==> config.mk <==
export PLATFORM = asap7
export DESIGN_NAME = t2mi_ts_packetizer_v2
export DESIGN_NICKNAME = d
export VERILOG_FILES = /design/src/rtl/t2mi_ts_packetizer_v2.sv
export SDC_FILE = /design/constraint.sdc
export NUM_CORES = 2
export LEC_CHECK = 0
export ABC_AREA = 0
export BUFFER_PORTS_ARGS = -buffer_cell BUFx2_ASAP7_75t_R
export CAP_MARGIN = 20
export CELL_PAD_IN_SITES_DETAIL_PLACEMENT = 2
export CELL_PAD_IN_SITES_GLOBAL_PLACEMENT = 2
export CORE_UTILIZATION = 30
export CORNER = TC
export CTS_CLUSTER_SIZE = 8
export DETAILED_ROUTE_END_ITERATION = 12
export GPL_TIMING_DRIVEN = 0
export PLACE_DENSITY_LB_ADDON = 0.1
export SYNTH_ARGS = -nofsm -noshare
export SYNTH_HDL_FRONTEND = slang
export SYNTH_SLANG_ARGS = --single-unit
==> constraint.sdc <==
# times in ps, capacitances in fF
create_clock -name CLK -period 450 [get_ports CLK]
set_input_delay 22.5 -clock CLK [delete_from_list [all_inputs] [get_ports CLK]]
set_output_delay 22.5 -clock CLK [all_outputs]
set_load 2 [all_outputs]
==> src/rtl/t2mi_ts_packetizer_v2.sv <==
// t2mi_ts_packetizer_v2: buffers pointer-tagged T2-MI bytes and wraps them into fixed-PID TS packets,
// with null-packet fill, optional 204-byte stuffing and an external table-packet insertion slot.
module t2mi_ts_packetizer_v2 #(
    parameter int FIFO_AW   = 8,
    parameter int PKT_LEN   = 188,
    parameter int NULL_FILL = 1
) (
    input  logic             CLK,
    input  logic             RST,
    input  logic             START,
    input  logic             ENA_IN,
    input  logic [7:0]       DATA_IN,
    input  logic [7:0]       POINTER_IN,
    input  logic [12:0]      t2mi_pid,
    input  logic             TABLE_RDY,
    input  logic [7:0]       TABLE_DATA,
    input  logic             TABLE_ENA,
    input  logic             TABLE_SENT,
    output logic             TABLE_START,
    output logic [7:0]       DATA_OUT,
    output logic             ENA_OUT,
    output logic             PSYNC_OUT,
    output logic             FIFO_OVF,
    output logic [FIFO_AW:0] fifo_level,
    output logic [3:0]       state_mon
);
    localparam logic [3:0] S_IDLE    = 4'd0;
    localparam logic [3:0] S_DECIDE  = 4'd1;
    localparam logic [3:0] S_HDR     = 4'd2;
    localparam logic [3:0] S_PTR     = 4'd3;
    localparam logic [3:0] S_PAYLOAD = 4'd4;
    localparam logic [3:0] S_STUFF   = 4'd5;
    localparam logic [3:0] S_NULLPKT = 4'd6;
    localparam logic [3:0] S_TABLE   = 4'd7;
    localparam logic [3:0] S_END     = (PKT_LEN == 204) ? S_STUFF : S_DECIDE;

    logic [15:0]        mem [2**FIFO_AW];
    logic [15:0]        head;
    logic [FIFO_AW-1:0] wr_q, wr_d, rd_q, rd_d;
    logic [FIFO_AW:0]   level_q, level_d;
    logic [3:0]         state_q, state_d, cc_q, cc_d;
    logic [7:0]         cnt_q, cnt_d, p_q, p_d, data_q, data_d, pay_last;
    logic               ovf_q, ovf_d, ena_q, ena_d, psync_q, psync_d;
    logic               tstart_q, tstart_d, first_q, first_d;
    logic               full, wr_en, rd_en;

    assign head     = mem[rd_q];
    assign full     = level_q[FIFO_AW];
    assign rd_en    = state_q == S_PAYLOAD;
    assign wr_en    = ENA_IN && (!full || rd_en);
    assign pay_last = (p_q > 8'd183) ? 8'd183 : 8'd182;

    always_comb begin
        wr_d    = wr_q + FIFO_AW'(wr_en);
        rd_d    = rd_q + FIFO_AW'(rd_en);
        level_d = level_q + (FIFO_AW+1)'(wr_en) - (FIFO_AW+1)'(rd_en);
        ovf_d   = ovf_q || (ENA_IN && !wr_en);
    end

    always_comb begin
        state_d  = state_q;
        cnt_d    = cnt_q + 8'd1;
        p_d      = p_q;
        cc_d     = cc_q;
        data_d   = 8'h00;
        ena_d    = 1'b1;
        psync_d  = 1'b0;
        tstart_d = 1'b0;
        first_d  = first_q;
        case (state_q)
            S_IDLE: begin
                ena_d   = 1'b0;
                cnt_d   = 8'd0;
                state_d = START ? S_DECIDE : S_IDLE;
            end
            S_DECIDE: begin
                ena_d = 1'b0;
                cnt_d = 8'd0;
                if (TABLE_RDY) begin
                    tstart_d = 1'b1;
                    first_d  = 1'b1;
                    state_d  = S_TABLE;
                end else if (level_q >= (FIFO_AW+1)'(184)) begin
                    p_d     = head[15:8];
                    state_d = S_HDR;
                end else if (NULL_FILL != 0) begin
                    state_d = S_NULLPKT;
                end
            end
            S_HDR: begin
                data_d  = cnt_q == 8'd0 ? 8'h47 :
                          cnt_q == 8'd1 ? {1'b0, p_q < 8'd183, 1'b0, t2mi_pid[12:8]} :
                          cnt_q == 8'd2 ? t2mi_pid[7:0] :
                          {2'b00, p_q == 8'd183 ? 2'b11 : 2'b01, cc_q};
                psync_d = cnt_q == 8'd0;
                if (cnt_q == 8'd3) begin
                    cnt_d   = 8'd0;
                    state_d = p_q > 8'd183 ? S_PAYLOAD : S_PTR;
                end
            end
            S_PTR: begin
                // P==183 means the packet carries a zero-length adaptation field instead of a pointer
                data_d  = p_q == 8'd183 ? 8'h00 : p_q;
                cnt_d   = 8'd0;
                state_d = S_PAYLOAD;
            end
            S_PAYLOAD: begin
                data_d = head[7:0];
                if (cnt_q == pay_last) begin
                    cnt_d   = 8'd0;
                    cc_d    = cc_q + 4'd1;
                    state_d = S_END;
                end
            end
            S_STUFF: begin
                if (cnt_q == 8'd15) begin
                    cnt_d   = 8'd0;
                    state_d = S_DECIDE;
                end
            end
            S_NULLPKT: begin
                data_d  = cnt_q == 8'd0 ? 8'h47 : cnt_q == 8'd1 ? 8'h1F : cnt_q == 8'd3 ? 8'h10 : 8'hFF;
                psync_d = cnt_q == 8'd0;
                if (cnt_q == 8'd187) begin
                    cnt_d   = 8'd0;
                    state_d = S_END;
                end
            end
            S_TABLE: begin
                data_d  = TABLE_DATA;
                ena_d   = TABLE_ENA;
                psync_d = TABLE_ENA && first_q && TABLE_DATA == 8'h47;
                if (TABLE_ENA) first_d = 1'b0;
                if (TABLE_SENT) begin
                    cnt_d   = 8'd0;
                    state_d = S_END;
                end
            end
            default: begin
                ena_d   = 1'b0;
                state_d = S_IDLE;
            end
        endcase
    end

    always_ff @(posedge CLK) begin
        if (wr_en) mem[wr_q] <= {POINTER_IN, DATA_IN};
    end

    always_ff @(posedge CLK or posedge RST) begin
        if (RST) begin
            wr_q     <= '0;
            rd_q     <= '0;
            level_q  <= '0;
            ovf_q    <= 1'b0;
            state_q  <= S_IDLE;
            cnt_q    <= 8'd0;
            p_q      <= 8'd0;
            cc_q     <= 4'd0;
            data_q   <= 8'd0;
            ena_q    <= 1'b0;
            psync_q  <= 1'b0;
            tstart_q <= 1'b0;
            first_q  <= 1'b0;
        end else begin
            wr_q     <= wr_d;
            rd_q     <= rd_d;
            level_q  <= level_d;
            ovf_q    <= ovf_d;
            state_q  <= state_d;
            cnt_q    <= cnt_d;
            p_q      <= p_d;
            cc_q     <= cc_d;
            data_q   <= data_d;
            ena_q    <= ena_d;
            psync_q  <= psync_d;
            tstart_q <= tstart_d;
            first_q  <= first_d;
        end
    end

    assign TABLE_START = tstart_q;
    assign DATA_OUT    = data_q;
    assign ENA_OUT     = ena_q;
    assign PSYNC_OUT   = psync_q;
    assign FIFO_OVF    = ovf_q;
    assign fifo_level  = level_q;
    assign state_mon   = state_q;
endmodule
== After elaboration in Yosys (flattened, before gate mapping) ==
Memory sizes are Yosys's and may differ from the RTL's.
Cells that the tools add are included.
Cells by class
  $add $sub $neg: 6
  order comparisons: 3
  eq/ne operators: 22
  multiplexer cells: 35
  bitwise operators: 1
  reduce and logical (&&, ||, !) cells: 18
Operators with widths (count)
  8-bit two-way mux: 12
  8-bit case mux with 6 select lines: 1
  8-bit case mux with 5 select lines: 1
  4-bit case mux with 8 select lines: 1
  4-bit two-way mux: 5
  8-bit by 1-bit adder with 8-bit output: 2
  4-bit by 3-bit equality test with 1-bit output (second input constant): 4
  8-bit by 2-bit equality test with 1-bit output (second input constant): 2
  8-bit equality test (second input constant): 2
  2-bit inequality test (second input constant): 6
  9-bit by 1-bit adder with 9-bit output: 1
  9-bit by 8-bit >= comparator with 1-bit output (second input constant): 1
  3-bit two-way mux: 3
  9-bit by 1-bit subtractor with 9-bit output: 1
  8-bit by 1-bit adder with 8-bit output (second input constant): 1
  4-bit by 2-bit equality test with 1-bit output (second input constant): 2
  8-bit by 1-bit equality test with 1-bit output (second input constant): 1
  8-bit by 4-bit equality test with 1-bit output (second input constant): 1
  8-bit by 7-bit equality test with 1-bit output (second input constant): 1
  8-bit equality test: 1
  8-bit > comparator (second input constant): 1
  8-bit logical NOT: 1
  8-bit < comparator (second input constant): 1
  1-bit two-way mux: 8
  17 further kinds: 25
Word-level totals
  flip-flop bits (word level): 62
  bits in writable memories: 4096
  input bits: 44
  logic and storage cells: 99
  memories kept: 1
Memory list
  mem: depth 256, bits a word 16, read ports 1, clocked after memory_dff 0, write ports 1, RTL line 37  | logic [15:0] mem [2**FIFO_AW];

== Logic depth before layout (Yosys ltp) ==
  depth after elaboration: 6
  depth in mapped cells: 13

== Least setup slack after synthesis ==
No wires, ideal clock.
  path kind: flip-flop to flip-flop
  start point: reg state_q[0] (netlist: state_mon[0])
  end point: reg level_q[8] (netlist: fifo_level[8])
  data arrival time: 406.4 ps
  data required time: 441.3 ps
  slack: 34.9 ps
  stages on the path, launching flop included: 13
  path buffers: 0
  cells stage by stage: DFFASRHQNx1 -> INVx1 -> OR3x1 -> NOR2x1 -> AOI21x1 -> NOR2x1 -> FAx1 -> OA21x2 -> AO21x1 -> OR4x1 -> INVx1 -> AO21x1 -> XNOR2x2
On the way
  cells in the longest elaborated chain, start to end: 5
RTL lines
  from (decl): RTL line 41  | logic [3:0] state_q, state_d, cc_q, cc_d;
  from (signal assigned): RTL line 170  | state_q <= state_d;
  4-bit by 3-bit equality test with 1-bit output *: RTL line 49  | assign rd_en = state_q == S_PAYLOAD;
  1-bit logical OR: RTL line 50  | assign wr_en = ENA_IN && (!full || rd_en);
  1-bit logical AND: RTL line 50
  9-bit by 1-bit adder with 9-bit output: RTL line 56  | level_d = level_q + (FIFO_AW+1)'(wr_en) - (FIFO_AW+1)'(rd_en);
  9-bit by 1-bit subtractor with 9-bit output *: RTL line 56
  net level_d[8]: RTL line 40  | logic [FIFO_AW:0] level_q, level_d;
  to (signal assigned): RTL line 168  | level_q <= level_d;
  to (decl): RTL line 40
The timed path passes the listed nets; every way through them passes the cells marked *.
A chain may end at the register's enable or synchronous reset.

== Worst setup path after layout ==
  start point: reg rd_q[0]
  end point: reg data_q[6] (netlist: DATA_OUT[6])
On the way
  cells in the longest elaborated chain, start to end: 2
RTL lines
  from (decl): RTL line 39  | logic [FIFO_AW-1:0] wr_q, wr_d, rd_q, rd_d;
  from (signal assigned): RTL line 167  | rd_q <= rd_d;
  memory 256 x 16 bit
  8-bit case mux with 5 select lines: RTL line 70  | case (state_q)
  net data_d[6]: RTL line 42  | logic [7:0] cnt_q, cnt_d, p_q, p_d, data_q, data_d, pay_last;
  to (signal assigned): RTL line 174  | data_q <= data_d;
  to (decl): RTL line 42
The timed path passes the listed nets, and every way through them passes these cells.

==> results_dict.tcl <==
set metrics [dict create \
    max-cap-violations 0 \
    criticalPathCategory "reg -> reg" \
    power_frac_comb 0.194 \
    cts.sinks 4157 \
    synth_top_flop_cell "DFFHQNx1" \
    r2r_end "DATA_OUT[6]" \
    startpoint_type "flop" \
    grt-ovfl-total 0 \
    yosysWarnings 1 \
    insertion_delay_ps 198 \
    vias_per_cell 12.1 \
    dieArea_um2 9670 \
    fillers 50100 \
    antenna_cells 0 \
    status "finished with violations" \
    worst-path-buf-inv 5 \
    rsz0062_at_grt "true" \
    pwr-share-clk 0.400 \
    syn_area_um2 2790 \
    ys_seq_elements 4157 \
    endpoint_kind "flop" \
    numCtsBuffers 605 \
    fin_setup_tns_ps -207042 \
    fp.dieH_um 98.4 \
    yosysSeqAreaShare 0.437 \
    clk_pin_slew_ps 12 \
    p_int_uw 36100 \
    p_leak_uw 3.48 \
    root_buffer "BUFx24" \
    die-width_um 98.4 \
    finalSetupViolations 3807 \
    synthArstFlopShare 0.0147 \
    portBuffers 51 \
    cp.required_ps 620 \
    grt_pass1_vias 202000 \
    layout_min_cycle_time_ps 784 \
    holdPathStages 12 \
    start_util 0.301 \
    routed_wirelength_um 258000 \
    post-route-period-util 1.74 \
    post_drt_wl_per_cell_um 10.5 \
    switching_share 0.259 \
    r2r-start "rd_q[0]" \
    finClkSkew_ps 27.7 \
    avgSynthCellArea_um2 0.127 \
    min-delay-start "ENA_IN" \
    drcViolationCount 0 \
    antenna_left 0 \
    areaGrowthSynthToFinish_pct 14.9 \
    firstDrtPassIters 6 \
    reg2reg_depth 11 \
    relSlewSlack -0.181 \
    cpMaxStageDelayCell "BUFx3" \
    core_um2 9250 \
    grt_max_degree 28 \
    worstPathArrival_ps 954 \
    hold_end "fifo_level[3]" \
    pre_cts_slack_ps -421 \
    synth_cells 22000 \
    ir_worst_vdd_uv 5590 \
    vias 297000 \
    cp_slowest_stage_delay_ps 84 \
    num_rows 356 \
    cts_tree "done" \
    cp_cell_sequence "BUFx6f, INVx3, BUFx2, BUFx2, BUFx3, AOI21x1, AO221x1, AO33x2, OR4x1, AO221x1, AO31x2" \
    ctsLongestPathBuffers 5 \
    critical-path-top-delay-family "compound AO/OA/AOI/OAI gates" \
    rrSetupSlack_ps -334 \
    hold_class "in -> reg" \
    dpl.hpwl_um 174000 \
    power_density_nw_per_um2 15200 \
    htree_levels 6 \
    first_iter_violations 8500 \
    fin_nets 23300 \
    fmax_mhz 1280 \
    sequentialPowerShare 0.406 \
    ys_types 43 \
    drive_above_1_share 0.278 \
    p_sw_uw 12600 \
    violations "slew limit, setup timing" \
    grtUsageTotal 0.304 \
    crit_fanout 10 \
    tightestPinTransition_ps 378 \
    place_congestion 0.799 \
    hold_viol 0 \
    setup_slack_ps -334 \
    slew_viol_final 109 \
    io_pins 69 \
    grt_first_pass_wirelength_um 292000 \
]
-- logic make-up (layout without fill, tap and decap cells) --
logic type | Yosys count | count (layout) | synth area share
other cells | 2 | 62 | 0.0000314
flops | 4157 | 4157 | 0.437
xor+xnor | 32 | 32 | 0.00184
buf+inv | 3589 | 4869 | 0.0797
fa+ha+maj | 1 | 1 | 0.0000733
simple gates | 7242 | 7242 | 0.229
compound gates | 6995 | 6995 | 0.253
-- worst min-delay path, delay by kind of cell --
family	cells	cell delay, ps
buf+inv	9	151
simple gates	1	18
xor+xnor	1	34
compound gates	1	20
-- power by group through the flow --
stage          combinational, uW  clock [uW]  sequential (uW)
2_1_floorplan               7560           0            19600
3_3_place_gp                8910           0            20000
3_5_place_dp                8980           0            20000
4_1_cts                     9120       19200            19700
5_1_grt                     9570       19700            19900
6_report                    9450       19500            19800
-- how the worst max path moves through the flow --
stage                             from             to  slack, ps  cells past startpoint
after global placement         rd_q[0]         p_q[2]       -432                     10
after floorplan           state_mon[0]  fifo_level[8]         35                     12
after global routing           rd_q[1]    DATA_OUT[6]       -257                     12
after CTS                      rd_q[0]         p_q[4]       -226                     11
after detailed placement       rd_q[0]         p_q[2]       -421                     10
final                          rd_q[0]    DATA_OUT[6]       -334                     11
-- sequential cells by signal, summed over array words and instances (netlist names), 3 cells and up --
register / cells
cc_q: 4
p_q: 8
state_mon: 3
rd_q: 8
fifo_level: 9
mem: 4096
wr_q: 8
cnt_q: 8
DATA_OUT: 8
-- cell usage in the layout (no fill, tap or decap), types with 10 or more instances in the layout --
cell / instances
AO21x1: 4394
DFFHQNx1: 4096
NOR2x1: 3825
BUFx2: 1974
NAND2x1: 1924
OA211x2: 1610
INVx1: 1449
BUFx24: 621
AND2x2: 517
BUFx3: 384
OR2x2: 283
OA21x2: 271
OR3x1: 237
AND3x1: 218
OR4x1: 154
OA33x2: 151
AOI211x1: 145
BUFx6f: 143
OAI21x1: 124
AO33x2: 115
BUFx4f: 98
BUFx16f: 67
BUFx12f: 62
DFFASRHQNx1: 61
TIEHIx1: 61
AO221x1: 61
AOI21x1: 35
AO32x1: 35
XNOR2x2: 29
AND4x1: 21
BUFx4: 19
AND2x4: 14
INVx8: 13
OAI22x1: 11
OR5x1: 10
CKINVDCx12: 10
-- through the flow --
step	hold WS, ps	instance area (um^2)	power (uW)	util	std cells
after floorplan	30.3	2790	27100	-	22100
after global placement	52.3	2830	28900	0.306	23400
after detailed placement	44.8	2850	29000	0.308	23400
after CTS	0.294	3180	48000	0.344	24500
after global routing	32.5	3200	49100	0.346	24600
final	51.9	3200	48800	0.346	24600
-- timing repair --
item	CTS	global route
pin swaps	48	68
endpoints found under the hold margin	4129	0
gates resized for setup	1154	479
cloned	1	2
setup buffers	51	74
setup endpoints to repair	4125	4013
hold buffers	369	0
-- synth_stat cells (22+ instances only) --
library cell	n	share of area
AND2x2	531	0.017
AND3x1	230	0.0072
AND4x1	22	0.00081
AO21x1	4398	0.14
AO221x1	69	0.0036
AO32x1	43	0.0018
AO33x2	115	0.0060
AOI211x1	145	0.0091
AOI21x1	35	0.0015
BUFx2	2030	0.053
BUFx3	91	0.0029
DFFASRHQNx1	61	0.0083
DFFHQNx1	4096	0.43
INVx1	1450	0.023
NAND2x1	1932	0.061
NOR2x1	3825	0.12
OA211x2	1610	0.067
OA21x2	271	0.0099
OA33x2	151	0.0079
OAI21x1	124	0.0052
OR2x2	283	0.0089
OR3x1	242	0.0076
OR4x1	162	0.0059
XNOR2x2	29	0.0017
-- per-layer routing --
metal / up-vias / GRT usage / routed length, um
M1: 75700 / - / -
M2: 172000 / 0.512 / 69600
M3: 39100 / 0.511 / 101000
M4: 9111 / 0.297 / 56300
M5: 1075 / 0.204 / 30000
M6: 48 / 0.00791 / 1810
M7: - / 0.000231 / 69
-- final cells by class --
class / instances / area (um^2) / area share
buffer: 2136 / 189 / 0.0591
clock buffer: 644 / 273 / 0.0854
clock inverter: 24 / 6.12 / 0.00191
inverter: 1453 / 63.6 / 0.0199
multi-input combinational: 14300 / 1350 / 0.421
sequential: 4157 / 1220 / 0.380
tap: 1249 / 36.4 / 0.0114
tie: 62 / 2.71 / 0.000847
timing repair buffer: 611 / 62.8 / 0.0196
timing repair inverter: 1 / 0.0583 / 0.0000182
(Power assumes the default switching activity.)
